$ cat config.mk
export PLATFORM = asap7
export DESIGN_NAME = wbs_arbiter
export DESIGN_NICKNAME = d
export VERILOG_FILES = /design/src/rtl/wbs_arbiter.sv
export SDC_FILE = /design/constraint.sdc
export NUM_CORES = 1
export LEC_CHECK = 0
export BUFFER_PORTS_ARGS = -buffer_cell BUFx2_ASAP7_75t_R
export CAP_MARGIN = 10
export CORE_UTILIZATION = 45
export CORNER = TC
export CTS_CLUSTER_DIAMETER = 10
export DETAILED_ROUTE_END_ITERATION = 8
export GPL_TIMING_DRIVEN = 1
export PLACE_DENSITY_LB_ADDON = 0.12
export SLEW_MARGIN = 10
export SYNTH_ARGS = -nofsm -noshare
export SYNTH_HDL_FRONTEND = slang
export SYNTH_SLANG_ARGS = --single-unit
$ cat constraint.sdc
# times in ps, capacitances in fF
create_clock -name wb_clk_i -period 367 [get_ports wb_clk_i]
set_input_delay 110.1 -clock wb_clk_i [delete_from_list [all_inputs] [get_ports wb_clk_i]]
set_output_delay 110.1 -clock wb_clk_i [all_outputs]
set_load 1 [all_outputs]
$ cat src/rtl/wbs_arbiter.sv
// wbs_arbiter: Wishbone address decoder routing one master to windowed slaves with a bus-timeout watchdog
module wbs_arbiter #(
  parameter int NUM_SLAVES = 4,
  parameter logic [NUM_SLAVES*32-1:0] SLAVE_BASE = {32'h3000, 32'h2000, 32'h1000, 32'h0000},
  parameter logic [NUM_SLAVES*32-1:0] SLAVE_HIGH = {32'h3FFF, 32'h2FFF, 32'h1FFF, 32'h0FFF},
  parameter int TIMEOUT = 1024,
  localparam int IW = NUM_SLAVES > 1 ? $clog2(NUM_SLAVES) : 1
) (
  input  logic                     wb_clk_i,
  input  logic                     wb_rst_i,
  input  logic                     wbm_cyc_i,
  input  logic                     wbm_stb_i,
  input  logic                     wbm_we_i,
  input  logic [1:0]               wbm_sel_i,
  input  logic [31:0]              wbm_adr_i,
  input  logic [15:0]              wbm_dat_i,
  output logic [15:0]              wbm_dat_o,
  output logic                     wbm_ack_o,
  output logic                     wbm_err_o,
  output logic [NUM_SLAVES-1:0]    wbs_cyc_o,
  output logic [NUM_SLAVES-1:0]    wbs_stb_o,
  output logic                     wbs_we_o,
  output logic [1:0]               wbs_sel_o,
  output logic [31:0]              wbs_adr_o,
  output logic [15:0]              wbs_dat_o,
  input  logic [NUM_SLAVES*16-1:0] wbs_dat_i,
  input  logic [NUM_SLAVES-1:0]    wbs_ack_i,
  input  logic [NUM_SLAVES-1:0]    wbs_err_i,
  output logic [IW-1:0]            wbs_id_o,
  output logic                     timeout_o
);
  localparam int TW = $clog2(TIMEOUT) + 1;
  typedef enum logic [1:0] {IDLE, WAIT, RESP} state_t;
  state_t state_q, state_d;
  logic [NUM_SLAVES-1:0] stb_q, stb_d;
  logic we_q, we_d, ack_q, ack_d, err_q, err_d, to_q, to_d;
  logic [1:0] sel_q, sel_d;
  logic [31:0] adr_q, adr_d, hit_base;
  logic [15:0] dat_q, dat_d, rdat_q, rdat_d;
  logic [IW-1:0] id_q, id_d, hit_idx;
  logic [TW-1:0] timer_q, timer_d;
  logic hit;
  assign wbs_cyc_o = stb_q;
  assign wbs_stb_o = stb_q;
  assign wbs_we_o  = we_q;
  assign wbs_sel_o = sel_q;
  assign wbs_adr_o = adr_q;
  assign wbs_dat_o = dat_q;
  assign wbs_id_o  = id_q;
  assign wbm_dat_o = rdat_q;
  assign wbm_ack_o = ack_q;
  assign wbm_err_o = err_q;
  assign timeout_o = to_q;
  // window decode; scanning downwards lets the lowest matching index win
  always_comb begin
    hit = 1'b0;
    hit_idx = '0;
    hit_base = '0;
    for (int k = NUM_SLAVES - 1; k >= 0; k--)
      if (wbm_adr_i >= SLAVE_BASE[32*k +: 32] && wbm_adr_i <= SLAVE_HIGH[32*k +: 32]) begin
        hit = 1'b1;
        hit_idx = k[IW-1:0];
        hit_base = SLAVE_BASE[32*k +: 32];
      end
  end
  // transfer sequencing: decode in IDLE, watch the selected slave in WAIT, one response cycle in RESP
  always_comb begin
    state_d = state_q;
    stb_d = stb_q;
    we_d = we_q;
    sel_d = sel_q;
    adr_d = adr_q;
    dat_d = dat_q;
    id_d = id_q;
    timer_d = timer_q;
    rdat_d = rdat_q;
    ack_d = 1'b0;
    err_d = 1'b0;
    to_d = 1'b0;
    case (state_q)
      IDLE: if (wbm_cyc_i && wbm_stb_i) begin
        if (hit) begin
          stb_d = '0;
          stb_d[hit_idx] = 1'b1;
          we_d = wbm_we_i;
          sel_d = wbm_sel_i;
          adr_d = wbm_adr_i - hit_base;
          dat_d = wbm_dat_i;
          id_d = hit_idx;
          timer_d = '0;
          state_d = WAIT;
        end else begin
          err_d = 1'b1;
          state_d = RESP;
        end
      end
      WAIT: begin
        stb_d = '0;
        state_d = RESP;
        if (!wbm_cyc_i) state_d = IDLE;
        else if (wbs_err_i[id_q]) err_d = 1'b1;
        else if (wbs_ack_i[id_q]) begin
          ack_d = 1'b1;
          rdat_d = we_q ? rdat_q : wbs_dat_i[{id_q, 4'd0} +: 16];
        end else if (timer_q == TW'(TIMEOUT - 1)) begin
          err_d = 1'b1;
          to_d = 1'b1;
        end else begin
          stb_d = stb_q;
          state_d = WAIT;
          timer_d = &timer_q ? timer_q : timer_q + 1'b1;
        end
      end
      default: state_d = IDLE;
    endcase
  end
  // state and registered outputs
  always_ff @(posedge wb_clk_i) begin
    if (wb_rst_i) begin
      state_q <= IDLE;
      stb_q <= '0;
      we_q <= 1'b0;
      sel_q <= '0;
      adr_q <= '0;
      dat_q <= '0;
      id_q <= '0;
      timer_q <= '0;
      rdat_q <= '0;
      ack_q <= 1'b0;
      err_q <= 1'b0;
      to_q <= 1'b0;
    end else begin
      state_q <= state_d;
      stb_q <= stb_d;
      we_q <= we_d;
      sel_q <= sel_d;
      adr_q <= adr_d;
      dat_q <= dat_d;
      id_q <= id_d;
      timer_q <= timer_d;
      rdat_q <= rdat_d;
      ack_q <= ack_d;
      err_q <= err_d;
      to_q <= to_d;
    end
  end
endmodule

$ cat asap7_excerpts/config.mk
# Excerpt of asap7/config.mk
# The design's config.mk overrides what is set with ?=.
export DONT_USE_CELLS          = *x1p*_ASAP7* *xp*_ASAP7*
export DONT_USE_CELLS          += SDF* ICG*
export PLACE_DENSITY ?= 0.60
export MIN_ROUTING_LAYER       ?= M2
export MIN_CLK_ROUTING_LAYER   ?= M4
export MAX_ROUTING_LAYER       ?= M7
$ cat asap7_excerpts/tech.lef
# Excerpt of asap7/lef/asap7_tech_1x_201209.lef
LAYER M2
  TYPE ROUTING ;
  DIRECTION HORIZONTAL ;
  WIDTH 0.018 ;
  PITCH 0.045 0.036 ;
END M2
LAYER M3
  TYPE ROUTING ;
  DIRECTION VERTICAL ;
  PITCH 0.036 ;
  WIDTH 0.018 ;
END M3
LAYER M4
  TYPE ROUTING ;
  DIRECTION HORIZONTAL ;
  PITCH 0.048 ;
  WIDTH 0.024 ;
END M4
LAYER M5
  TYPE ROUTING ;
  DIRECTION VERTICAL ;
  PITCH 0.048 ;
  WIDTH 0.024 ;
END M5
LAYER M6
  TYPE ROUTING ;
  DIRECTION HORIZONTAL ;
  PITCH 0.064 ;
  WIDTH 0.032 ;
END M6
LAYER M7
  TYPE ROUTING ;
  DIRECTION VERTICAL ;
  PITCH 0.064 ;
  WIDTH 0.032 ;
  TYPE ROUTING ;
  DIRECTION VERTICAL ;
END M7
# Excerpt of asap7/lef/asap7sc7p5t_28_R_1x_220121a.lef
SITE asap7sc7p5t
  CLASS CORE ;
  SIZE 0.054 BY 0.270 ;
END asap7sc7p5t
$ cat asap7_excerpts/setRC.tcl
# Excerpt of asap7/setRC.tcl
# kohm/um and fF/um, for estimates until the routed wires are extracted.
set_layer_rc -layer M2 -resistance 4.62311E-02 -capacitance 1.84542E-01
set_layer_rc -layer M3 -resistance 3.63251E-02 -capacitance 1.53955E-01
set_layer_rc -layer M4 -resistance 2.03083E-02 -capacitance 1.89434E-01
set_layer_rc -layer M5 -resistance 1.93005E-02 -capacitance 1.71593E-01
set_layer_rc -layer M6 -resistance 1.18619E-02 -capacitance 1.76146E-01
set_layer_rc -layer M7 -resistance 1.25311E-02 -capacitance 1.47030E-01
set_wire_rc -signal -resistance 3.23151E-02 -capacitance 1.73323E-01
set_wire_rc -clock -resistance 5.13971E-02 -capacitance 1.44549E-01
$ cat asap7_excerpts/cells.lib
/* Excerpt of the cell library that the flow read, with its values unchanged. Cells: for some kinds
   of gate, the type with the most instances after synthesis of the first run. Some cells of the
   worst setup path after layout of the first run are included. Delay tables are given for some arcs
   of that path, cut to the rows and columns near its slews and loads. All files have the units and
   conditions of the first. Everything else is left out. */
/* asap7/lib/NLDM/asap7sc7p5t_INVBUF_RVT_TT_nldm_220122.lib.gz */
library (asap7sc7p5t_INVBUF_RVT_TT_nldm_211120) {
  delay_model : table_lookup;
  capacitive_load_unit (1,ff);
  leakage_power_unit : "1pW";
  time_unit : "1ps";
  voltage_unit : "1V";
  nom_temperature : 25;
  nom_voltage : 0.7;
  operating_conditions (PVT_0P7V_25C) {
    process : 1;
    temperature : 25;
    voltage : 0.7;
  }
  lu_table_template (delay_template_7x7_x1) {
    variable_1 : input_net_transition;
    variable_2 : total_output_net_capacitance;
  }
  cell (BUFx2_ASAP7_75t_R) {
    area : 0.0729;
    leakage_power () {
      value : 136.426;
    }
    pin (Y) {
      direction : output;
      function : "A";
      timing () {
        related_pin : "A";
        timing_sense : positive_unate;
        timing_type : combinational;
        cell_rise (delay_template_7x7_x1) {
          index_1 ("20, 40");
          index_2 ("1.44, 2.88, 5.76");
          values ( \
            "22.2077, 25.515, 31.5351", \
            "27.6291, 31.04, 37.1229" \
          );
        }
      }
    }
    pin (A) {
      direction : input;
      capacitance : 0.534279;
    }
  }
  cell (BUFx3_ASAP7_75t_R) {
    area : 0.08748;
    pin (Y) {
      direction : output;
      function : "A";
      timing () {
        related_pin : "A";
        timing_sense : positive_unate;
        timing_type : combinational;
        cell_rise (delay_template_7x7_x1) {
          index_1 ("10, 20, 40");
          index_2 ("5.76, 11.52");
          values ( \
            "23.7218, 31.6066", \
            "26.961, 34.7612", \
            "32.3295, 40.228" \
          );
        }
      }
    }
    pin (A) {
      direction : input;
      capacitance : 0.62959;
    }
  }
  cell (INVx1_ASAP7_75t_R) {
    area : 0.04374;
    leakage_power () {
      value : 51.1588;
    }
    pin (Y) {
      direction : output;
      function : "!A";
      timing () {
        related_pin : "A";
        timing_sense : negative_unate;
        timing_type : combinational;
        cell_rise (delay_template_7x7_x1) {
          index_1 ("40, 80");
          index_2 ("1.44, 2.88");
          values ( \
            "20.6986, 28.2361", \
            "28.1233, 38.7407" \
          );
        }
      }
    }
    pin (A) {
      direction : input;
      capacitance : 0.619928;
    }
  }
}
/* asap7/lib/NLDM/asap7sc7p5t_OA_RVT_TT_nldm_211120.lib.gz */
library (asap7sc7p5t_OA_RVT_TT_nldm_211120) {
  cell (OA211x2_ASAP7_75t_R) {
    area : 0.11664;
    leakage_power () {
      value : 158.446;
    }
    pin (Y) {
      direction : output;
      function : "(A1 * B * C) + (A2 * B * C)";
    }
    pin (A1) {
      direction : input;
      capacitance : 0.488092;
    }
    pin (A2) {
      direction : input;
      capacitance : 0.516908;
    }
    pin (B) {
      direction : input;
      capacitance : 0.393812;
    }
    pin (C) {
      direction : input;
      capacitance : 0.404454;
    }
  }
}
/* asap7/lib/NLDM/asap7sc7p5t_SEQ_RVT_TT_nldm_220123.lib */
library (asap7sc7p5t_SEQ_RVT_TT_nldm_220123) {
  lu_table_template (delay_template_7x7) {
    variable_1 : input_net_transition;
    variable_2 : total_output_net_capacitance;
  }
  cell (DFFHQNx1_ASAP7_75t_R) {
    area : 0.2916;
    leakage_power () {
      value : 229.737;
    }
    pin (QN) {
      direction : output;
      function : "IQN";
      timing () {
        related_pin : "CLK";
        timing_sense : non_unate;
        timing_type : rising_edge;
        cell_fall (delay_template_7x7) {
          index_1 ("10, 20, 40, 80");
          index_2 ("1.44, 2.88, 5.76");
          values ( \
            "52.3665, 60.6831, 73.1098", \
            "55.6394, 63.9543, 76.3841", \
            "61.2689, 69.5821, 82.014", \
            "69.0054, 77.3232, 89.7627" \
          );
        }
      }
    }
    pin (CLK) {
      direction : input;
      capacitance : 0.474736;
    }
    pin (D) {
      direction : input;
      capacitance : 0.558822;
    }
    ff (IQN,IQNN) {
      clocked_on : "CLK";
      next_state : "!D";
    }
  }
}
/* asap7/lib/NLDM/asap7sc7p5t_SIMPLE_RVT_TT_nldm_211120.lib.gz */
library (asap7sc7p5t_SIMPLE_RVT_TT_nldm_211120) {
  cell (NAND2x1_ASAP7_75t_R) {
    area : 0.08748;
    leakage_power () {
      value : 91.2355;
    }
    pin (Y) {
      direction : output;
      function : "(!A) + (!B)";
    }
    pin (A) {
      direction : input;
      capacitance : 0.990183;
    }
    pin (B) {
      direction : input;
      capacitance : 0.990331;
    }
  }
}
Word level (Yosys, flattened, before mapping)
Cells that the tools add are included.

Flip-flop bits (word level): 89. Output and inout port bits: 80. Word-level logic and storage cells: 100.

Add/sub/neg operators: 2. Magnitude comparators: 10. Eq/ne operators: 10. Shift-type cells: 1. Muxes and demuxes: 48. Bitwise logic cells: 4. Reductions and logical operators: 13.

Operators by type and width (number): $mux 11 (7); $ge 32x14->1 const B (2); $le 32x14->1 const B (2); $mux 32 (2); $shiftx 64x7->16 (1); $ge 32x13->1 const B (1); $le 32x12->1 const B (1); $le 32x13->1 const B (1); $sub 32x32->32 (1); $mux 14 (2); $mux 4 (6); $pmux 11 s2 (1); $mux 2 (10); $mux 1 (14); $ne 2x2->1 const B (7); $add 11x1->11 const B (1); $eq 11x10->1 const B (1); $reduce_and 11->1 (1); $pmux 4 s2 (1); $reduce_and 8->1 (1); $lt 2x3->1 const B (2); $logic_and 1x1->1 (5); $ne 5x5->1 const B (1); $reduce_and 5->1 (1); other kinds (12) (16).

Longest topological paths before layout
Gate-level depths: netlist of the first run.

Depth in word-level cells: 13. Depth in mapped cells: 9. Depth with buffers taken out: 6.

Worst setup path after synthesis of the first run
OpenSTA, ideal clock, no wires.

Path type: input port to flip-flop. Start: input wbm_adr_i[30]. End: register timer_q[8]. Library setup time: 20.7 ps. Arrival: 352.1 ps. Setup slack: -5.8 ps. Stages on the path: 8. Path buffers: 2. Path through: OR4x1 > OR5x1 > OR4x1 > BUFx3 > OA21x2 > BUFx6f > OR3x1 > AOI211x1.

Cells in the longest elaborated chain, start to end: 8. Elaborated cells on any way between the ends: 16.

RTL lines: from (decl) (line 15) `input logic [31:0] wbm_adr_i,`; $ge 32x14->1 / $le 32x14->1 (equally long branches) (line 60) `if (wbm_adr_i >= SLAVE_BASE[32*k +: 32] && wbm_adr_i <= SLAVE_HIGH[32*k +: 32]) begin`; $logic_and 1x1->1 (line 60); $mux 1 (3 in series) (line 60); $mux 1 (*) (line 60); $ne 2x2->1 (no line) (*); $reduce_and 8->1 (no line) (*); to (signal assigned) (line 140) `timer_q <= timer_d;`; to (decl) (line 41) `logic [TW-1:0] timer_q, timer_d;`.

Every way passes the cells marked *; elsewhere a longest branch is shown, timed or not. A chain may end at the register's enable or synchronous reset.

Worst setup path after layout of the first run
Start: register id_q[0] (netlist: wbs_id_o[0]). End: output wbs_id_o[0].

RTL lines: from (decl) (line 40) `logic [IW-1:0] id_q, id_d, hit_idx;`; from (signal assigned) (line 139) `id_q <= id_d;`; to (decl) (line 29) `output logic [IW-1:0] wbs_id_o,`.

No word-level cell between the ends.

Use of the excerpt's cells after synthesis of the first run
Cells by type: INVx1 (number 127, area 5.555 µm²); DFFHQNx1 (number 89, area 25.952 µm²); OA211x2 (number 84, area 9.798 µm²); NAND2x1 (number 67, area 5.861 µm²); BUFx2 (number 36, area 2.624 µm²); BUFx3 (number 4, area 0.350 µm²); other types (22) (number 130, area 13.749 µm²); total (number 537, area 63.890 µm²).

Worst setup path after layout of the first run, arc by arc
Extracted parasitics: loads include the wires, and delays are computed at the effective capacitance, not at the whole load.

Path type: flip-flop to output port. Clock arrival at the launching flip-flop: 63.5 ps.

Arc by arc: DFFHQNx1 (pins CLK -> QN, edges rise -> fall, wire delay to the input 0.0 ps, slew at the input 24.7 ps, load 4.43 fF, arc delay 71.7 ps); INVx1 (pins A -> Y, edges fall -> rise, wire delay to the input 0.5 ps, slew at the input 47.0 ps, load 2.46 fF, arc delay 27.6 ps); BUFx3 (pins A -> Y, edges rise -> rise, wire delay to the input 0.1 ps, slew at the input 33.1 ps, load 9.93 fF, arc delay 35.4 ps); BUFx2 (pins A -> Y, edges rise -> rise, wire delay to the input 1.9 ps, slew at the input 35.7 ps, load 1.24 fF, arc delay 25.9 ps).

Arrival: 226.8 ps. Data required time: 256.9 ps. Setup slack: 30.1 ps.

==> summary.md, run 1 <==
| Metric | Value |
|---|---|
| Status | `completed` |
| Top-Level Pins | `207` |
| Worst reg2reg endpoint | `wbm_err_o$_SDFF_PP0_` |
| Gpl congestion | `0.5968` |
| Initial DRC Count | `101` |
| Fill cells | `737` |
| Routed wl M4 | `215 um` |
| DIE HEIGHT | `13.92 um` |
| Cts repair resizes | `0` |
| Hold-fix buffers, CTS | `0` |
| M4 Use GR | `0.05724` |
| Fmax | `2969 MHz` |
| Final min period | `336.9 ps` |
| Nets | `856` |
| H-tree depth | `3` |
| Die X | `13.92 um` |
| Total Neg Setup Slack | `0 ps` |
| Avg Inst Size Synth | `0.1190 um^2` |
| Setup Buffers After CTS | `0` |
| Final ANT Viol Nets | `0` |
| Overall routed net length | `1411 um` |
| Ratio of final minimum period to clock period | `0.9179` |
| Worst r2r src | `timer_q[2]$_SDFFE_PP0P_` |
| # placed instances | `804` |
| Post-Syn Nets | `664` |
| Power Dens Cells | `6342 nW/um^2` |
| M2 WL | `534 um` |
| Share of cells above drive strength 1 | `0.4755` |
| Slew Viols, Final | `0` |
| Least-Margin Pin Slew | `211.0 ps` |
| Leak | `0.08095 uW` |
| Starting density of the core | `0.4632` |
| Port Buffers | `206` |
| Die Area | `193.6 um^2` |
| Sequential area share after synthesis | `0.4062` |
| Req. time, crit path | `257 ps` |
| CTS tree | `built` |
| Commonest non-fill, non-tap cell in the layout | `BUFx2` |
| Synth cell types | `28` |
| Reg2reg setup slack | `33 ps` |
| DR pass1 iterations | `3` |
| DR WL/cell | `1.721 um` |
| N_diodes | `0` |
| GRT M2 Usage | `0.1851` |
| Final Hold Fails | `0` |
| Yosys warns | `1` |
| Worst r2r path cells | `7` |
| Clock latency on the worst-skew pair | `64 ps` |
| Post-Syn Area | `63.89 um^2` |
| Critical Path End | `wbs_id_o[0]` |
| M3 routed wirelength | `575 um` |
| Final Setup Violations | `0` |
| Final Non-Filler Cells | `820` |
| Mapped Cells | `537` |
| MaxCap Viol Count | `0` |
| Core Region | `137.9 um^2` |
| Global route hottest layer | `M2` |
| Clk_skew | `3.661 ps` |
| Syn-to-layout area delta | `28.75%` |
| Row cnt | `43` |
| Clk buf depth | `2` |
| GRT overflow | `0` |
| Peak VDD IR | `2286 uV` |
| Global-route usage over all layers | `0.08784` |
| Commonest non-fill, non-tap cells in the layout | `BUFx2 (208), INVx1 (126), DFFHQNx1 (88)` |
| CP startpoint | `wbs_id_o[0]$_SDFFE_PP0P_` |
| Post-route DRC violation count | `0` |
| CP arrival | `227 ps` |
| CTS clock-pin slew for the worst setup and hold paths | `25 ps` |
| Max FO, Critical Path | `17` |
| Global-route wire length before repair | `2224 um` |
| Vias in the first global route | `4878` |
| Seq cells post-synth | `89` |
| Num CTS Buffers | `9` |
| Vias per cell | `6.278` |
| RSZ-0062 raised after global routing | `false` |
| CTS sink count | `89` |
| Root cell of the clock tree | `BUFx4` |
| DR vias | `5148` |
| Kind of critical path | `reg -> out` |
| Hold WC Path Type | `reg -> reg` |
| Tot Pwr | `521.7 uW` |
| Element type at the critical path start | `flop` |
| Crit end category | `output pin` |
| Hpwl dp | `1102 um` |
| M3 global-route usage | `0.1503` |
| Largest net degree at the start of global routing | `71` |
| Slew margin rel. | `0.3405` |
-- synthesized netlist by cell type --
cell | instances | area share
OAI22x1 | 1 | 0.0023
AND5x1 | 1 | 0.0018
NAND2x1 | 67 | 0.092
BUFx2 | 36 | 0.041
AOI21x1 | 3 | 0.0055
OA221x2 | 1 | 0.0037
AO32x1 | 5 | 0.0091
AOI211x1 | 1 | 0.0027
OR4x1 | 6 | 0.0096
OAI21x1 | 18 | 0.033
DFFHQNx1 | 89 | 0.41
BUFx6f | 1 | 0.0023
OA21x2 | 5 | 0.0080
AO221x1 | 1 | 0.0023
AND2x2 | 10 | 0.014
NOR3x1 | 4 | 0.010
BUFx3 | 4 | 0.0055
OR2x2 | 4 | 0.0055
OR3x1 | 9 | 0.012
NOR2x1 | 8 | 0.011
OA211x2 | 84 | 0.15
INVx1 | 127 | 0.087
AND4x1 | 4 | 0.0064
AO211x2 | 4 | 0.015
INVx2 | 1 | 0.00091
OR5x1 | 4 | 0.0073
AND3x1 | 30 | 0.041
AO21x1 | 9 | 0.012
-- stage by stage --
stage | util | setup WS [ps] | instance area [um^2] | hold WS (ps)
after CTS | 0.5964 | 25.67 | 82.26 | 58.36
after detailed placement | 0.5818 | -6.850 | 80.25 | 57.46
after global routing | 0.5964 | 15.97 | 82.26 | 59.68
after floorplan | - | 3.000 | 63.89 | 55.58
after global placement | 0.5818 | -3.549 | 80.25 | 58.06
final | 0.5964 | 30.14 | 82.26 | 58.30
-- registers in the layout, indices dropped and copies added (netlist names) --
name,cells
timer_q,11
wbm_ack_o,1
wbs_sel_o,2
wbs_id_o,2
wbs_adr_o,32
timeout_o,1
wbm_err_o,1
wbs_we_o,1
wbm_dat_o,16
wbs_dat_o,16
state_q,2
wbs_cyc_o,4
-- layer usage --
layer / part of all wire / vias to the layer above
M1: - / 2143
M2: 0.38 / 2569
M3: 0.41 / 342
M4: 0.15 / 92
M5: 0.061 / 2
M6: 0 / 0
M7: 0 / -
-- worst min-delay path by stage --
stage	slack [ps]	endpoint	start	depth (start not counted)
2_1_floorplan	56	timer_q[8]$_SDFFE_PP0P_	timer_q[8]$_SDFFE_PP0P_	1
3_3_place_gp	58	timer_q[8]$_SDFFE_PP0P_	timer_q[8]$_SDFFE_PP0P_	1
3_5_place_dp	57	timer_q[8]$_SDFFE_PP0P_	timer_q[8]$_SDFFE_PP0P_	1
4_1_cts	58	timer_q[8]$_SDFFE_PP0P_	timer_q[8]$_SDFFE_PP0P_	1
5_1_grt	60	wbs_adr_o[15]$_SDFFE_PP0P_	wbs_adr_o[15]$_SDFFE_PP0P_	2
6_report	58	timer_q[8]$_SDFFE_PP0P_	timer_q[8]$_SDFFE_PP0P_	1
-- cell families (layout without fill, tap and decap cells) --
group | Yosys count | after routing | synth area share
buf+inv | 169 | 366 | 0.1367
simple gates | 147 | 147 | 0.2104
flops | 89 | 89 | 0.4062
compound gates | 132 | 132 | 0.2467
-- report_power, final --
group	switching, uW	total [uW]	internal, uW	leakage (uW)
combinational	17.8	43.7	25.9	0.0588
clock	96.5	192	95.9	0.00260
sequential	0.365	286	285	0.0195
total	115	522	407	0.0810
-- layout make-up --
type,count,area [um^2],share of cell area
inverter,128,5.628,0.06842
tap,86,2.508,0.03049
multi-input combinational,279,29.20,0.3550
timing repair buffer,222,16.94,0.2060
clock inverter,2,0.1895,0.002304
clock buffer,14,1.823,0.02216
sequential,89,25.97,0.3157
-- worst max-delay path, stage by stage (launching register included) --
cell and delay [ps]:
DFFHQNx1 72, INVx1 28, BUFx3 35, BUFx2 26
No activity file was read; power rests on OpenSTA's default activity.
==> run 2: changes to the inputs <==
ABC_AREA = 1   (was not set)
CAP_MARGIN = 25   (was 10)
CORE_UTILIZATION = 46   (was 45)
==> run 2 against run 1 <==
- sequential share of layout area shrank 2.7 points
- critical path type unchanged
- non-clock buffer count is the same
- sequential power is essentially flat
- synthesized cell count grew 8.2%
- final cell count grew 6.0%
- critical path depth is the same
- die area grew 7.9%
- synthesized area grew 12%
- hold slack lost 6.6 ps
- via count grew 3.2%
- fmax shrank 3.2%
- register-to-register slack gained 17 ps
==> summary.md, run 2 <==
| Metric | Value |
|---|---|
| Commonest non-fill, non-tap cells in the layout | `BUFx2 (206), INVx1 (99), DFFHQNx1 (89)` |
| CTS clock-pin slew for the worst setup and hold paths | `30 ps` |
| Top-Level Pins | `207` |
| Hold-critical path depth | `1` |
| Peak VDD IR | `2967 uV` |
| DIE HEIGHT | `14.46 um` |
| Syn-to-layout area delta | `25.84%` |
| Least-Margin Pin Slew | `132.3 ps` |
| Slew margin rel. | `0.5865` |
| MaxCap Viol Count | `0` |
| Crit end category | `output pin` |
| Final Hold Fails | `0` |
| Fill cells | `827` |
| Leak | `0.08437 uW` |
| Global-route usage over all layers | `0.08883` |
| Max FO, Critical Path | `33` |
| Req. time, crit path | `257 ps` |
| Die Area | `209.0 um^2` |
| Largest stage delay, worst path | `62 ps` |
| Fmax | `2874 MHz` |
| Row cnt | `45` |
| Cts repair resizes | `0` |
| FFs w/ async S/R, synth | `0` |
| Initial DRC Count | `101` |
| DR vias | `5314` |
| CP arrival | `238 ps` |
| Power Dens Cells | `6131 nW/um^2` |
| GRT overflow | `0` |
| Sequential area share after synthesis | `0.3636` |
| Hold WC Path Type | `reg -> reg` |
| Synth top area cells | `DFFHQNx1 (36%), AOI21x1 (11%), OAI21x1 (8.0%)` |
| Synth Flop Type | `DFFHQNx1` |
| Element type at the critical path start | `flop` |
| Yosys warns | `1` |
| Gpl congestion | `0.5790` |
| Vias in the first global route | `5253` |
| Synth cell types | `25` |
| Clock latency on the worst-skew pair | `66 ps` |
| H-tree depth | `3` |
| Starting density of the core | `0.4730` |
| Core Region | `150.9 um^2` |
| CTS tree | `built` |
| Post-Place Cell Area | `87.32 um^2` |
| Worst path slowest cell | `DFFHQNx1` |
| Crit-path cells | `INVx2 -> BUFx3 -> BUFx2` |
| Slew Viols, Final | `0` |
| Post-Syn Nets | `708` |
| DR WL/cell | `1.740 um` |
| Synth top area share | `0.3636` |
| Mapped Cells | `581` |
| Ratio of final minimum period to clock period | `0.9482` |
| Most common cell in the netlist | `INVx1` |
| CTS sink count | `89` |
| Setup Buffers After CTS | `0` |
| Global-route wire length before repair | `2440 um` |
| Post-synth top area cell | `DFFHQNx1` |
| Die X | `14.46 um` |
| Clk_skew | `4.388 ps` |
| Avg Inst Size Synth | `0.1229 um^2` |
| Commonest non-fill, non-tap cell in the layout | `BUFx2` |
| Largest net degree at the start of global routing | `45` |
| Hold-fix buffers, CTS | `0` |
| Max reg flops | `32` |
| Vias per cell | `6.115` |
| Seq cells post-synth | `89` |
| Post-route DRC violation count | `0` |
| Clk buf depth | `2` |
| Port Buffers | `206` |
| Overall routed net length | `1512 um` |
| Worst r2r path cells | `8` |
| Final Setup Violations | `0` |
| Num CTS Buffers | `9` |
| Kind of critical path | `reg -> out` |
| DR pass1 iterations | `3` |
| N_diodes | `0` |
| Share of cells above drive strength 1 | `0.4211` |
| Status | `completed` |
| RSZ-0062 raised after global routing | `false` |
| Hpwl dp | `1227 um` |
| Post-Syn Area | `71.38 um^2` |
| WHS | `51.73 ps` |
| Final Instance Area | `89.83 um^2` |
| Root cell of the clock tree | `BUFx4` |
| Total Neg Setup Slack | `0 ps` |
| Nets | `901` |
| Final ANT Viol Nets | `0` |
| Synth top cells by count | `INVx1 (100), DFFHQNx1 (89), AOI21x1 (67)` |
| Final min period | `348.0 ps` |
run 2: cell types whose count changed after synthesis, sizes merged, moves of 26 or more:
cell | previous run | this run
NOR2 | 8 | 48
OA21 | 5 | 36
OA211 | 84 | 0
NAND2 | 67 | 25
INV | 128 | 102
OAI21 | 18 | 49
AOI21 | 3 | 67
run 2: critical path: cells and delay by family, from the launching register on:
family	cells	cell delay (ps)
buf+inv	3	105
flops	1	62
run 2: routing by layer:
layer	up-vias	routed length (um)	track usage
M1	2239	-	-
M2	2664	573	0.1930
M3	317	655	0.1559
M4	94	180	0.04432
M5	0	102	0.04695
M6	0	0	0
M7	-	0	0
run 2: cells by family (layout without fill, tap and decap cells):
group           after synthesis  after routing  share of synthesized area
buf+inv                     142            340                     0.1115
simple gates                156            156                     0.2185
flops                        89             89                     0.3636
xor+xnor                      4              4                   0.008987
compound gates              190            190                     0.2974
run 2: area by class of cell:
| class | instances | area (um^2) | share of cell area |
|---|---|---|---|
| multi-input cells | 350 | 37.47 | 0.4171 |
| flip-flops and latches | 89 | 25.95 | 0.2889 |
| repair buffers | 222 | 16.77 | 0.1867 |
| inverters | 102 | 4.505 | 0.05015 |
| well taps | 90 | 2.624 | 0.02922 |
| clock buffers | 10 | 1.356 | 0.01509 |
| clock inverters | 6 | 1.152 | 0.01282 |
run 2: path summary, 6_finish.rpt:
path                                                   end                        from  slack (ps)
worst max-delay path                           wbs_id_o[0]    wbs_id_o[0]$_SDFFE_PP0P_          19
worst min-delay path            wbs_dat_o[13]$_SDFFE_PP0P_  wbs_dat_o[13]$_SDFFE_PP0P_          52
worst max register to register   wbm_dat_o[6]$_SDFFE_PP0P_    wbs_id_o[0]$_SDFFE_PP0P_          49
worst min register to register  wbs_dat_o[13]$_SDFFE_PP0P_  wbs_dat_o[13]$_SDFFE_PP0P_          52
run 2: power breakdown:
| group | internal [uW] | leakage (uW) | switching (uW) |
|---|---|---|---|
| Clock | 85.1 | 0.00282 | 118 |
| Combinational | 33.4 | 0.0621 | 27.9 |
| Sequential | 286 | 0.0195 | 0.337 |
run 2: stage by stage:
| stage | std cells | setup slack [ps] | power [uW] | utilization |
|---|---|---|---|---|
| 2_1_floorplan | 581 | 64.79 | 332.7 | - |
| 3_3_place_gp | 853 | 40.49 | 360.3 | 0.5786 |
| 3_5_place_dp | 853 | 38.15 | 360.8 | 0.5786 |
| 4_1_cts | 869 | 17.72 | 554.4 | 0.5953 |
| 5_1_grt | 869 | 5.081 | 565.1 | 0.5953 |
| 6_report | 869 | 19.00 | 550.8 | 0.5953 |
==> run 3: changes to the inputs <==
PLACE_DENSITY = 0.88   (was not set)
PLACE_DENSITY_LB_ADDON = not set   (was 0.12)
SETUP_SLACK_MARGIN = 30.0   (was not set)
==> run 3 against run 2 <==
- via count increased by 0.75%
- largest cell class unchanged
- global-route usage down 0.27 points
- sequential power about the same
- design area increased by 0.28%
- fmax rose by 7.4%
- critical path type unchanged
==> summary.md, run 3 (synthesis gave the netlist of run 2 again) <==
| Metric | Value |
|---|---|
| Status | `completed` |
| Least-Margin Pin Slew | `126.1 ps` |
| Initial DRC Count | `72` |
| DR top layer | `M5` |
| WHS | `52.15 ps` |
| Crit end category | `output pin` |
| DR vias | `5354` |
| Worst path slowest cell | `DFFHQNx1` |
| DIE HEIGHT | `14.46 um` |
| Placement Setup Slack | `28.66 ps` |
| CP arrival | `214 ps` |
| Root cell of the clock tree | `BUFx4` |
| Reg2reg setup slack | `53 ps` |
| Largest net degree at the start of global routing | `41` |
| Global-route wire length before repair | `2383 um` |
| Kind of critical path | `reg -> out` |
| MaxCap Viol Count | `0` |
| M2 WL | `543 um` |
| Hold-fix buffers, CTS | `0` |
| Clk buf depth | `2` |
| Slew margin rel. | `0.6058` |
| CP top delay family | `buffers and inverters` |
| Leak | `0.08568 uW` |
| Register area | `25.97 um^2` |
| Die Area | `209.0 um^2` |
| N_diodes | `0` |
| Clock latency on the worst-skew pair | `65 ps` |
| Row cnt | `45` |
| Hpwl dp | `1191 um` |
| CTS clock-pin slew for the worst setup and hold paths | `26 ps` |
| Area of the multi-input gates | `37.47 um^2` |
| Final ANT Viol Nets | `0` |
| P_int | `468.5 uW` |
| Max reg flops | `32` |
| Gpl congestion | `0.5580` |
| CTS tree | `built` |
| Final min period | `324.1 ps` |
| CP bufs+invs | `3` |
| Slew Viols, Final | `0` |
| Clk_skew | `4.989 ps` |
| Commonest non-fill, non-tap cells in the layout | `BUFx2 (207), INVx1 (99), DFFHQNx1 (88)` |
| M3 routed wirelength | `621 um` |
| Final Setup Violations | `0` |
| Power Dens Cells | `6600 nW/um^2` |
| Vias per cell | `6.161` |
| Ratio of final minimum period to clock period | `0.8831` |
| Fmax | `3085 MHz` |
| Die X | `14.46 um` |
| Hold WC Path Type | `reg -> reg` |
| RSZ-0062 raised after global routing | `false` |
| Req. time, crit path | `257 ps` |
| Starting density of the core | `0.4730` |
| Final Hold Fails | `0` |
| Switching share of power | `0.2118` |
| H-tree depth | `3` |
| P_sw | `125.9 uW` |
| Share of cells above drive strength 1 | `0.4223` |
| DR pass1 iterations | `3` |
| GRT overflow | `0` |
| Post-route DRC violation count | `0` |
| Flop pwr share | `0.482` |
| Global-route usage over all layers | `0.08608` |
| Top-Level Pins | `207` |
| Syn-to-layout area delta | `26.18%` |
| Routed wl M4 | `190 um` |
| Core Region | `150.9 um^2` |
| Total Neg Setup Slack | `0 ps` |
| Peak VDD IR | `2297 uV` |
| Nets | `901` |
| Overall routed net length | `1462 um` |
| Final Worst Setup Slack | `42.89 ps` |
| Largest stage delay, worst path | `60 ps` |
| Port Buffers | `206` |
| Commonest non-fill, non-tap cell in the layout | `BUFx2` |
| CTS sink count | `89` |
| Crit-path cells | `INVx2 -> BUFx6f -> BUFx2` |
| Fill cells | `821` |
| Layout Utilization | `0.5969` |
| DR WL/cell | `1.682 um` |
| Num CTS Buffers | `9` |
| Comb pwr share | `0.103` |
| Vias in the first global route | `5270` |
| Max FO, Critical Path | `33` |
| Clk pwr share | `0.415` |
| Element type at the critical path start | `flop` |
run 3: area by class of cell:
class | count | share of cell area
repair buffers | 222 | 0.1861
inverters | 102 | 0.05002
well taps | 90 | 0.02914
clock buffers | 16 | 0.03043
multi-input cells | 350 | 0.4160
flip-flops and latches | 89 | 0.2883
run 3: worst register-to-register path: cells and delay by family (launching register included):
kind,cells,stage delay [ps]
AO/OA/AOI/OAI,2,59
flip-flops,1,60
buffers and inverters,3,104
AND/OR/NAND/NOR,3,79
run 3: timing repair:
item / in CTS / in global routing
setup buffers: 1 / 0
endpoints found under the hold margin: 0 / 0
gates resized for setup: 2 / 2
setup endpoints to repair: 2 / 1
pin swaps: 0 / 0
run 3: metrics by stage:
step           cells  power, uW  instance area (um^2)
6_report         869      594.5                 90.08
5_1_grt          869      607.6                 90.08
4_1_cts          869      595.6                 90.05
3_5_place_dp     852      360.2                 87.17
3_3_place_gp     852      359.6                 87.17
2_1_floorplan    581      332.7                 71.38
run 3: path summary, 6_finish.rpt:
| kind | cells after the start | to | from |
|---|---|---|---|
| setup / recovery | 3 | wbs_id_o[0] | wbs_id_o[0]$_SDFFE_PP0P_ |
| hold / removal | 1 | wbs_dat_o[10]$_SDFFE_PP0P_ | wbs_dat_o[10]$_SDFFE_PP0P_ |
| setup reg to reg | 8 | wbm_dat_o[6]$_SDFFE_PP0P_ | wbs_id_o[0]$_SDFFE_PP0P_ |
| hold reg to reg | 1 | wbs_dat_o[10]$_SDFFE_PP0P_ | wbs_dat_o[10]$_SDFFE_PP0P_ |
run 3: routing by layer:
| layer | global-route usage | up-vias |
|---|---|---|
| M1 | - | 2239 |
| M5 | 0.04479 | 0 |
| M7 | 0 | - |
| M3 | 0.1516 | 341 |
| M6 | 0 | 0 |
| M2 | 0.1885 | 2666 |
| M4 | 0.04131 | 108 |
run 3: power groups by stage:
stage | Combinational, uW | Clock (uW) | Sequential (uW)
2_1_floorplan | 33.6 | 0 | 299
3_5_place_dp | 61.1 | 0 | 299
5_1_grt | 64.0 | 257 | 286
4_1_cts | 61.2 | 248 | 287
6_report | 61.1 | 247 | 287
3_3_place_gp | 60.5 | 0 | 299
